<file path="src/rtl/smvm_row_collector.sv">
// Reassembles 12-bit SMVM result half-words into 24-bit row results and
// buffers them in a small FIFO with valid/ready output, row index and last flag.
module smvm_row_collector #(
  parameter int unsigned DEPTH = 8,
  parameter int unsigned ROW_W = 9
) (
  input  logic             clk,
  input  logic             rst,
  input  logic             start,
  input  logic [ROW_W-1:0] rows_cfg,
  input  logic             in_valid,
  input  logic [11:0]      data_in,
  output logic             out_valid,
  input  logic             out_ready,
  output logic [23:0]      out_data,
  output logic [ROW_W-1:0] out_row,
  output logic             out_last,
  output logic             done,
  output logic             busy,
  output logic [1:0]       err
);

  localparam int unsigned PTR_W = $clog2(DEPTH);
  localparam int unsigned CNT_W = $clog2(DEPTH + 1);

  typedef enum logic [1:0] {S_IDLE, S_COLLECT, S_DRAIN, S_DONE} state_t;

  state_t             state_q, state_d;
  logic [ROW_W-1:0]   rows_q, rows_d;
  logic [ROW_W-1:0]   row_q, row_d;
  logic               half_q, half_d;
  logic [11:0]        hi_q, hi_d;
  logic [1:0]         err_q, err_d;
  logic [PTR_W-1:0]   wr_ptr_q, wr_ptr_d;
  logic [PTR_W-1:0]   rd_ptr_q, rd_ptr_d;
  logic [CNT_W-1:0]   cnt_q, cnt_d;
  logic               out_valid_q, out_valid_d;
  logic [23:0]        out_data_q, out_data_d;
  logic [ROW_W-1:0]   out_row_q, out_row_d;
  logic               out_last_q, out_last_d;
  logic               done_q, done_d;
  logic               busy_q, busy_d;

  logic [23:0]        mem_data_q [DEPTH];
  logic [ROW_W-1:0]   mem_row_q  [DEPTH];
  logic               mem_last_q [DEPTH];

  logic               push;
  logic               pop;
  logic               last_row;

  always_comb begin
    state_d  = state_q;
    rows_d   = rows_q;
    row_d    = row_q;
    half_d   = half_q;
    hi_d     = hi_q;
    err_d    = err_q;
    wr_ptr_d = wr_ptr_q;
    rd_ptr_d = rd_ptr_q;
    cnt_d    = cnt_q;
    push     = 1'b0;
    pop      = out_valid_q && out_ready;
    last_row = (row_q == rows_q - ROW_W'(1));

    case (state_q)
      S_IDLE: begin
        if (start) begin
          rows_d  = rows_cfg;
          row_d   = '0;
          half_d  = 1'b0;
          err_d   = 2'b00;
          state_d = (rows_cfg == '0) ? S_DONE : S_COLLECT;
        end
        if (in_valid) err_d[1] = 1'b1;
      end
      S_COLLECT: begin
        if (in_valid) begin
          half_d = ~half_q;
          if (!half_q) begin
            hi_d = data_in;
          end else begin
            row_d = row_q + ROW_W'(1);
            // A pop in the same cycle frees the slot, so a full FIFO can still accept
            if ((cnt_q != CNT_W'(DEPTH)) || pop) push = 1'b1;
            else err_d[0] = 1'b1;
            if (last_row) state_d = S_DRAIN;
          end
        end
      end
      S_DRAIN: begin
        if (in_valid) err_d[1] = 1'b1;
        // No pushes here, so the last entry (or nothing, if it was dropped) empties the FIFO
        if ((cnt_q == CNT_W'(0)) || (pop && (cnt_q == CNT_W'(1)))) state_d = S_DONE;
      end
      default: begin
        if (in_valid) err_d[1] = 1'b1;
        state_d = S_IDLE;
      end
    endcase

    if (push) wr_ptr_d = wr_ptr_q + PTR_W'(1);
    if (pop)  rd_ptr_d = rd_ptr_q + PTR_W'(1);
    cnt_d = cnt_q + CNT_W'(push) - CNT_W'(pop);

    // Registered head: next head is either the entry being written now or stored data
    out_valid_d = (cnt_d != CNT_W'(0));
    if (cnt_d == CNT_W'(0)) begin
      out_data_d = '0;
      out_row_d  = '0;
      out_last_d = 1'b0;
    end else if (push && (rd_ptr_d == wr_ptr_q)) begin
      out_data_d = {hi_q, data_in};
      out_row_d  = row_q;
      out_last_d = last_row;
    end else begin
      out_data_d = mem_data_q[rd_ptr_d];
      out_row_d  = mem_row_q[rd_ptr_d];
      out_last_d = mem_last_q[rd_ptr_d];
    end

    busy_d = (state_d != S_IDLE);
    done_d = (state_d == S_DONE);
  end

  always_ff @(posedge clk) begin
    if (rst) begin
      state_q     <= S_IDLE;
      rows_q      <= '0;
      row_q       <= '0;
      half_q      <= 1'b0;
      hi_q        <= '0;
      err_q       <= 2'b00;
      wr_ptr_q    <= '0;
      rd_ptr_q    <= '0;
      cnt_q       <= '0;
      out_valid_q <= 1'b0;
      out_data_q  <= '0;
      out_row_q   <= '0;
      out_last_q  <= 1'b0;
      done_q      <= 1'b0;
      busy_q      <= 1'b0;
    end else begin
      state_q     <= state_d;
      rows_q      <= rows_d;
      row_q       <= row_d;
      half_q      <= half_d;
      hi_q        <= hi_d;
      err_q       <= err_d;
      wr_ptr_q    <= wr_ptr_d;
      rd_ptr_q    <= rd_ptr_d;
      cnt_q       <= cnt_d;
      out_valid_q <= out_valid_d;
      out_data_q  <= out_data_d;
      out_row_q   <= out_row_d;
      out_last_q  <= out_last_d;
      done_q      <= done_d;
      busy_q      <= busy_d;
    end
  end

  // Storage array needs no reset; occupancy and pointers define what is live
  always_ff @(posedge clk) begin
    if (push && !rst) begin
      mem_data_q[wr_ptr_q] <= {hi_q, data_in};
      mem_row_q[wr_ptr_q]  <= row_q;
      mem_last_q[wr_ptr_q] <= last_row;
    end
  end

  assign out_valid = out_valid_q;
  assign out_data  = out_data_q;
  assign out_row   = out_row_q;
  assign out_last  = out_last_q;
  assign done      = done_q;
  assign busy      = busy_q;
  assign err       = err_q;

endmodule

</file>
<file path="config.mk">
export PLATFORM = ihp-sg13g2
export DESIGN_NAME = smvm_row_collector
export DESIGN_NICKNAME = d
export VERILOG_FILES = /design/src/rtl/smvm_row_collector.sv
export SDC_FILE = /design/constraint.sdc
export NUM_CORES = 1
export LEC_CHECK = 0
export BUFFER_PORTS_ARGS = -buffer_cell sg13g2_buf_2
export CORE_UTILIZATION = 40
export CTS_BUF_LIST = sg13g2_buf_4
export CTS_CLUSTER_DIAMETER = 150
export DETAILED_ROUTE_END_ITERATION = 7
export SKIP_CTS_REPAIR_TIMING = 1
export SLEW_MARGIN = 10
export SYNTH_ARGS = -nofsm -noshare
export SYNTH_HDL_FRONTEND = slang
export SYNTH_SLANG_ARGS = --single-unit
</file>
<file path="constraint.sdc">
create_clock -name clk -period 1.7 [get_ports clk]
set_input_delay 0.085 -clock clk [delete_from_list [all_inputs] [get_ports clk]]
set_output_delay 0.085 -clock clk [all_outputs]
set_load 0.02 [all_outputs]
</file>
### After elaboration in Yosys (flattened, before gate mapping)

Memories as Yosys holds them, arrays and structs flattened. A register that Yosys moved wholly into a read port is not among the register bits.
Cells that the tools add are included.

* mux-type cells: 29
* reductions and logical operators: 22
* $lt $le $gt $ge: 0
* shifts and indexed selects: 0
* $add $sub $neg: 6
* $mul: 0
* divide/modulo/power cells: 0
* equality and inequality tests: 10
* bitwise logic cells: 2

Operator list (number)
* 9-bit 2-to-1 mux: 3
* 9-bit case mux with 2 select lines: 1
* 2-bit 2-to-1 mux: 7
* 1-bit 2-to-1 mux: 13
* 9-bit by 1-bit adder with 9-bit output, second input constant: 1
* 9-bit == test: 1
* 9-bit logical NOT: 1
* 3-bit AND reduction: 3
* 9-bit by 1-bit subtractor with 9-bit output, second input constant: 1
* 4-bit logical NOT: 2
* 2-bit inequality test, second input constant: 4
* 2-bit nonzero test: 4
* 3-bit by 1-bit adder with 3-bit output, second input constant: 2
* 1-bit case mux with 2 select lines: 3
* 2-bit case mux with 3 select lines: 1
* 5-bit AND reduction: 1
* 4-bit by 1-bit adder with 4-bit output: 1
* 2-bit == test, second input constant: 2
* 4-bit by 1-bit == test with 1-bit output, second input constant: 1
* 4-bit inequality test, second input constant: 1
* 4-bit AND reduction: 1
* 4-bit nonzero test: 1
* 4-bit by 1-bit subtractor with 4-bit output: 1
* 1-bit logical AND: 3
* other kinds (8): 10

* word-level logic and storage cells: 85
* output and inout port bits: 39
* ROM bits: 0
* bits of input ports: 26
* register bits after elaboration: 48
* bits in writable memories: 272
* memories kept: 3
* latch bits: 0

Memories
* mem_data_q: depth 8, bits a word 24, rd ports 1, clocked after Yosys merged registers in 1, write ports 1, RTL line 44 `logic [23:0] mem_data_q [DEPTH];`
* mem_row_q: depth 8, bits a word 9, rd ports 1, clocked after Yosys merged registers in 1, write ports 1, RTL line 45 `logic [ROW_W-1:0] mem_row_q [DEPTH];`
* mem_last_q: depth 8, bits a word 1, rd ports 1, clocked after Yosys merged registers in 1, write ports 1, RTL line 46 `logic mem_last_q [DEPTH];`

### Logic depth before layout (Yosys ltp)

Gate-level depths: netlist (run 1).

* word-level depth: 10
* gate-level depth with buffers: 11
* mapped depth without buffers: 6

### Worst setup path before layout (run 1)

Ideal clock, no wire load.

* path type: register to register
* from: register out_valid_q, in the netlist out_valid
* to: register out_row_q[8], in the netlist out_row[8], read port of mem_row_q
* stages on the path, launching flop included: 12
* buffers on the path: 5
* period minus slack after synthesis: 1.406 ns
* slack: 0.294 ns
* data required time: 1.577 ns
* setup time: 0.123 ns
* arrival: 1.282 ns
* cell sequence: dfrbpq_1 -> and3_1 -> buf_2 -> buf_4 -> nand3b_1 -> and3_1 -> or4_1 -> buf_4 -> buf_8 -> buf_8 -> o21ai_1 -> a21oi_1

* word-level cells in the longest chain between the ends: 10
* elaborated cells between the ends (all ways): 11
* classes of those cells: add/sub: 2; mux: 5; reduce/logical: 4

Ends and longest elaborated chain
* start: declaration: RTL line 37 `logic out_valid_q, out_valid_d;`
* start signal: assignment: RTL line 153 `out_valid_q <= out_valid_d;`
* 1-bit logical AND *: RTL line 63 `pop = out_valid_q && out_ready;`
* 1-bit logical OR: RTL line 85 `if ((cnt_q != CNT_W'(DEPTH)) || pop) push = 1'b1;`
* 1-bit 2-to-1 mux: RTL line 85
* 1-bit 2-to-1 mux: RTL line 80 `if (!half_q) begin`
* 1-bit 2-to-1 mux: RTL line 78 `if (in_valid) begin`
* 1-bit 2-to-1 mux: RTL line 66 `case (state_q)`
* 4-bit by 1-bit adder with 4-bit output: RTL line 104 `cnt_d = cnt_q + CNT_W'(push) - CNT_W'(pop);`
* 4-bit by 1-bit subtractor with 4-bit output: RTL line 104
* 4-bit logical NOT: RTL line 108 `if (cnt_d == CNT_W'(0)) begin`
* 2-bit OR reduction (no source line)
* end: declaration: RTL line 39 `logic [ROW_W-1:0] out_row_q, out_row_d;`

Every way passes the cells marked *; elsewhere a longest branch is shown, timed or not.
A chain may end at the register's enable or synchronous reset.

### Final worst setup path (run 1)

* from: register state_q[0]
* to: register rows_q[8]

* word-level cells in the longest chain between the ends: 2

Ends and longest elaborated chain
* start: declaration: RTL line 28 `state_t state_q, state_d;`
* start signal: assignment: RTL line 144 `state_q <= state_d;`
* 2-bit logical NOT: RTL line 66
* 2-bit AND reduction (no source line)
* end signal: assignment: RTL line 145 `rows_q <= rows_d;`
* end: declaration: RTL line 29 `logic [ROW_W-1:0] rows_q, rows_d;`

Every way passes these cells.

==> results.md, run 1 <==
* Slew margin rel. at 0.881
* TNS Setup at 0 ns
* Core area at ~80000 um^2
* Status: complete, no violations
* Nets at between 2000 and 2500
* Critical Path Start: state_q[0]
* Initial antenna violation count at 0
* Period utilization at 0.937
* Share of the yosys chip area belonging to registers at 0.545
* Detailed Routing Iterations Pass 1 at 5
* Final Worst Setup Slack at around 0.11 ns
* Initial core utilization at 0.404
* Worst Hold Class: primary input to flop
* Max-fanout violation count at 0
* Die Wd at approximately 320 um
* DRC Markers at 0
* Top FF cell, synth: dfrbpq_1
* RR Endpoint: rows_q[8]
* DIE HEIGHT at roughly 320 um
* Crit end category: flop
* Crit start category: flop
* YS warnings at 1
* Netlist cell types at 34
* Total track usage at 0.0764
* Buffers on Ports at 64
* WP data arrival at around 1.9 ns
* Hold Fails Final Rpt at 0
* Hold path endpoint: rd_ptr_q[0]
* TritonCTS clock tree: built
* I/O pins at 65
* Post-DRT Antenna Nets at 0
* Final Skew at between 0.02 and 0.025 ns
* CTS sink cnt at 354
* HPWL after DPL at 44400 um
* Top-count cell post-synth: dfrbpq_1
* Well-Tap Cells at 0
* Clk root buf: buf_4
* Syn-to-layout area delta at 13.9%
* Wire per inst at roughly 28 um
* Post-Place Worst Slack at roughly 0.045 ns
* Fmax at about 630 MHz
* Antenna Cells at 0
* Synth area leaders: dfrbpq_1 54%, mux2_1 17%, a21oi_1 4.7%, a22oi_1 3.4%, nand2_1 3.2%
* CP required at roughly 2 ns
* Share of the synthesized area in the top cell type at 0.545
* Leading area contributor after synthesis: dfrbpq_1
* Worst vdd ir at 7.14 mV
* Design Power at about 16000 uW
* Synth Cell Area at around 32000 um^2
* FF-to-FF setup slack at about 0.11 ns
* R2R cell count at 7
* Critical path type: flop to flop
* Seq cells post-synth at roughly 350
* H-tree Lvls at 3
* Synth Area per Inst at 20.1 um^2
* DR iter-0 viols at about 530
* Metal4 wire len at 1030 um
* Setup violations, final at 0
* Final Max Tran Viols at 0
* Peak fanout along the critical path at 8
* Hold path depth at 4
* GPL Wtd Cong at between 0.4 and 0.5
* Detailed Route WL at 60000 um
* Via count at between 10000 and 15000
* Clock Latency Late Sink at 0.43 ns
* Final core utilization at 0.460
* Hold_ws at ~0.097 ns
* Clock Tree Buf Depth at 3
* Grt ovf at 0
* Largest net degree at the start of global routing at 9
* PwrDens at roughly 450 nW/um^2
* Max cap viols at 0
* Fill count at ~4600
* Routed wl Metal3 at roughly 27000 um
* Cells after Synth at 1587
* Synth top cells by count: 354 x dfrbpq_1, 295 x mux2_1, 164 x a21oi_1
* Share of cells above drive strength 1 at 0.0976
* Slew of the pin with the lowest slew margin at 0.298 ns
* Clock slew at reported path FFs at approximately 0.06 ns
* Post-DR vias/cell at roughly 5.8
* Vias in the first global route at 12900
* Metal2 Wirelength at 31600 um
* LEAKAGE at 2.83 uW
* RR Startpoint: state_q[0]
* Min-delay src: out_ready
* Die area at roughly 100000 um^2
* Final min period at approximately 1.6 ns
* Row cnt at 74
* Num CTS Buffers at 54
* RSZ-0062 raised after global routing: false
* First-pass GRT wire length at 91500 um
## kinds of logic (layout without fill, tap and decap cells)
logic type | count (synthesis) | count (layout) | share of synthesized area
buf+inv | 181 | 382 | 0.0649
other cells | 1 | 354 | 0.000228
flops | 354 | 354 | 0.545
simple gates | 372 | 372 | 0.102
compound gates | 359 | 359 | 0.109
mux | 295 | 295 | 0.168
xor+xnor | 25 | 25 | 0.0114
## power by group
group	total [uW]	switching [uW]	internal [uW]
Combinational	1700	1110	587
Clock	3160	1900	1250
Sequential	11500	80.9	11400
## placed cells by master, fill, tap and decap left out, types with 90 or more instances in the layout
master / synthesis / layout
tiehi: 1 / 354
a22oi_1: 99 / 99
buf_2: 31 / 117
nand2_1: 139 / 139
buf_1: 87 / 140
a21oi_1: 164 / 164
o21ai_1: 90 / 90
mux2_1: 295 / 295
dfrbpq_1: 354 / 352
## registers in the layout (all words and copies together) (netlist names)
name	count
out_row	9
half_q	1
state_q	2
done	1
hi_q	12
mem_data_q	192
out_valid	1
err	2
wr_ptr_q	3
rd_ptr_q	3
out_last	1
row_q	9
rows_q	9
mem_last_q	8
cnt_q	4
mem_row_q	72
busy	1
out_data	24
## through the flow
stage / instance area (um^2) / instances
after floorplan: 34400 / 1940
after global placement: 34900 / 2052
after detailed placement: 34900 / 2052
after CTS: 35700 / 2110
after global routing: 36200 / 2141
final: 36200 / 2141
## layer usage
metal	share of wire	track usage	vias up
Metal5	0.00070	0	-
Metal4	0.017	0.000633	4
Metal3	0.46	0.127	191
Metal2	0.53	0.183	5644
Metal1	-	-	6593
## worst max-delay path by stage
stage	to	slack [ns]	cells after the start
floorplan	out_row[8]	0.29	11
detailed placement	out_row[1]	0.04	8
global placement	mem_data_q[5][1]	0.08	7
CTS	out_row[1]	0.03	8
finish	rows_q[8]	0.11	7
global route	out_data[8]	0.0002	9
## critical path, stage by stage, from the launching register on
cell	delay (ns)
dfrbpq_1	0.21
buf_1	0.15
nor2_1	0.12
and2_1	0.13
nand2_1	0.05
dlygate4sd3_1	0.38
a21oi_1	0.06
dlygate4sd3_1	0.37
## layout make-up
| cell class | count | area [um^2] | share of cell area |
|---|---|---|---|
| flip-flops and latches | 354 | 17300 | 0.479 |
| multi-input cells | 1051 | 12400 | 0.343 |
| repair buffers | 312 | 3000 | 0.0826 |
| clock buffers | 57 | 827 | 0.0228 |
| tie cells | 354 | 2570 | 0.0709 |
| clock inverters | 1 | 18.1 | 0.000501 |
| inverters | 12 | 65.3 | 0.00180 |
Power figures use the tool's default switching activity.
==> run 2, diff against run 1 <==
--- a/config.mk
+++ b/config.mk
@@ -6,12 +6,13 @@
 export NUM_CORES = 1
 export LEC_CHECK = 0
 export BUFFER_PORTS_ARGS = -buffer_cell sg13g2_buf_2
-export CORE_UTILIZATION = 40
+export CORE_UTILIZATION = 50
 export CTS_BUF_LIST = sg13g2_buf_4
 export CTS_CLUSTER_DIAMETER = 150
 export DETAILED_ROUTE_END_ITERATION = 7
+export PLACE_DENSITY = 0.69
 export SKIP_CTS_REPAIR_TIMING = 1
-export SLEW_MARGIN = 10
+export SLEW_MARGIN = 20
 export SYNTH_ARGS = -nofsm -noshare
 export SYNTH_HDL_FRONTEND = slang
 export SYNTH_SLANG_ARGS = --single-unit
==> constraint.sdc (replaced) <==
create_clock -name clk -period 1.9 [get_ports clk]
set_input_delay 0.095 -clock clk [delete_from_list [all_inputs] [get_ports clk]]
set_output_delay 0.095 -clock clk [all_outputs]
set_load 0.02 [all_outputs]
==> results.md, run 2 (same netlist as run 1, synthesis figures left out) <==
* R2R cell count at 9
* Slew margin rel. at 0.797
* Final Skew at 0.0157 ns
* Detailed Route WL at around 60000 um
* Clock slew at reported path FFs at around 0.06 ns
* Post-DRT Antenna Nets at 0
* Non-filler instance count after layout at about 2100
* Final min period at 1.71 ns
* P_int at about 12000 uW
* Max reg flops at approximately 190
* Antenna Cells at 0
* HPWL after DPL at 43800 um
* Critical path type: flop to flop
* Sequential share of power at 0.708
* CP endpoint: out_data[20]
* Largest net degree at the start of global routing at 9
* PwrDens at 403 nW/um^2
* Core area at around 63000 um^2
* WP data arrival at ~2.0 ns
* Critical Path Start: rd_ptr_q[0]
* Setup violations, final at 0
* Grt ovf at 0
* Placed Cells incl. Taps at 2049
* DRC Markers at 0
* TritonCTS clock tree: built
* Num CTS Buffers at 54
* Clock power share at 0.191
* H-tree Lvls at 3
* Max-fanout violation count at 0
* Buffers on Ports at 64
* TNS Setup at 0 ns
* RR Endpoint: out_data[20]
* GPL Wtd Cong at 0.485
* I/O pins at between 60 and 70
* Initial antenna violation count at 1
* Syn-to-layout area delta at 13.3%
* Total track usage at 0.0917
* Fill count at 3315
* Biggest register: mem_data_q
* Comb power frac at 0.102
* Clock Tree Buf Depth at 3
* Final Worst Setup Slack at 0.194 ns
* Post-Place Worst Slack at 0.165 ns
* CP required at approximately 2.2 ns
* Final Max Tran Viols at 0
* Clk root buf: buf_4
* Status: complete, no violations
* DIE HEIGHT at ~290 um
* Crit start category: flop
* Period utilization at 0.898
* LEAKAGE at about 1.8 uW
* Slew of the pin with the lowest slew margin at a little over 0.5 ns
* Post-DR vias/cell at about 5.9
* Via count at approximately 13000
* Wire per inst at roughly 27 um
* Share of cells above drive strength 1 at 0.0806
* Switch share at 0.187
* DR iter-0 viols at between 500 and 600
* Initial core utilization at 0.506
* First-pass GRT wire length at 89500 um
* Die Wd at approximately 290 um
* CTS sink cnt at 354
* Worst Hold Class: primary input to flop
* FF-to-FF setup slack at slightly below 0.2 ns
* Net switching power at ~2700 uW
* Hold Fails Final Rpt at 0
* Nets at roughly 2200
* Peak fanout along the critical path at 8
* Crit end category: flop
* Die area at between 80000 and 90000 um^2
* Max cap viols at 0
* Fmax at approximately 590 MHz
* Row cnt at 66
* Clock Latency Late Sink at about 0.41 ns
* RSZ-0062 raised after global routing: false
* Vias in the first global route at approximately 13000
* Detailed Routing Iterations Pass 1 at 4
* Well-Tap Cells at 0
* Worst vdd ir at roughly 7.0 mV
* RR Startpoint: rd_ptr_q[0]
* Most frequent cells in the layout: 354 x dfrbpq_1, 354 x tiehi, 295 x mux2_1, 170 x buf_1, 164 x a21oi_1
==> run 2: layout make-up <==
type                    count  area [um^2]  area share
multi-input cells        1051        12400       0.344
repair buffers            304         2830      0.0783
clock buffers              57          827      0.0229
inverters                  12         65.3     0.00181
clock inverters             1         18.1    0.000503
flip-flops and latches    354        17300       0.481
tie cells                 354         2570      0.0712
==> run 2: power groups by stage <==
stage | clock network, uW | logic [uW] | registers (uW)
6_report | 2770 | 1480 | 10300
3_5_place_dp | 0 | 1420 | 10500
5_1_grt | 3060 | 1630 | 10300
3_3_place_gp | 0 | 1390 | 10400
2_1_floorplan | 0 | 983 | 10400
4_1_cts | 2800 | 1420 | 10300
==> run 2: metrics by stage <==
step | hold WS (ns) | util | total power, uW | cell area (um^2)
after global placement | 0.271 | 0.553 | 11800 | 34800
after global routing | 0.184 | 0.574 | 15000 | 36100
after floorplan | 0.201 | - | 11400 | 34400
final | 0.212 | 0.574 | 14500 | 36100
after detailed placement | 0.275 | 0.553 | 11900 | 34800
after CTS | -0.164 | 0.567 | 14500 | 35600
==> run 2: worst min-delay path by stage <==
stage / from / to / slack, ns / cells after the start
2_1_floorplan: rows_cfg[0] / rows_q[0] / 0.20 / 2
3_3_place_gp: mem_last_q[6] / mem_last_q[6] / 0.27 / 2
3_5_place_dp: mem_last_q[6] / mem_last_q[6] / 0.28 / 2
4_1_cts: rows_cfg[2] / rows_q[2] / -0.16 / 3
5_1_grt: rows_cfg[2] / rows_q[2] / 0.18 / 4
6_report: out_ready / cnt_q[0] / 0.21 / 6
==> run 2: metal layers <==
metal   track usage  routed length [um]  vias to the layer above
Metal3        0.150               26300                      206
Metal2        0.223               30900                     5715
Metal1            -                   -                     6590
Metal4      0.00109                1380                        2
Metal5            0                  33                        -
==> run 2: critical path, stage by stage (launching register included) <==
cell	delay, ns
dfrbpq_1	0.25
and3_2	0.24
xor2_1	0.13
a221oi_1	0.11
or4_1	0.27
buf_2	0.17
buf_1	0.15
buf_1	0.12
o21ai_1	0.11
a21oi_1	0.05
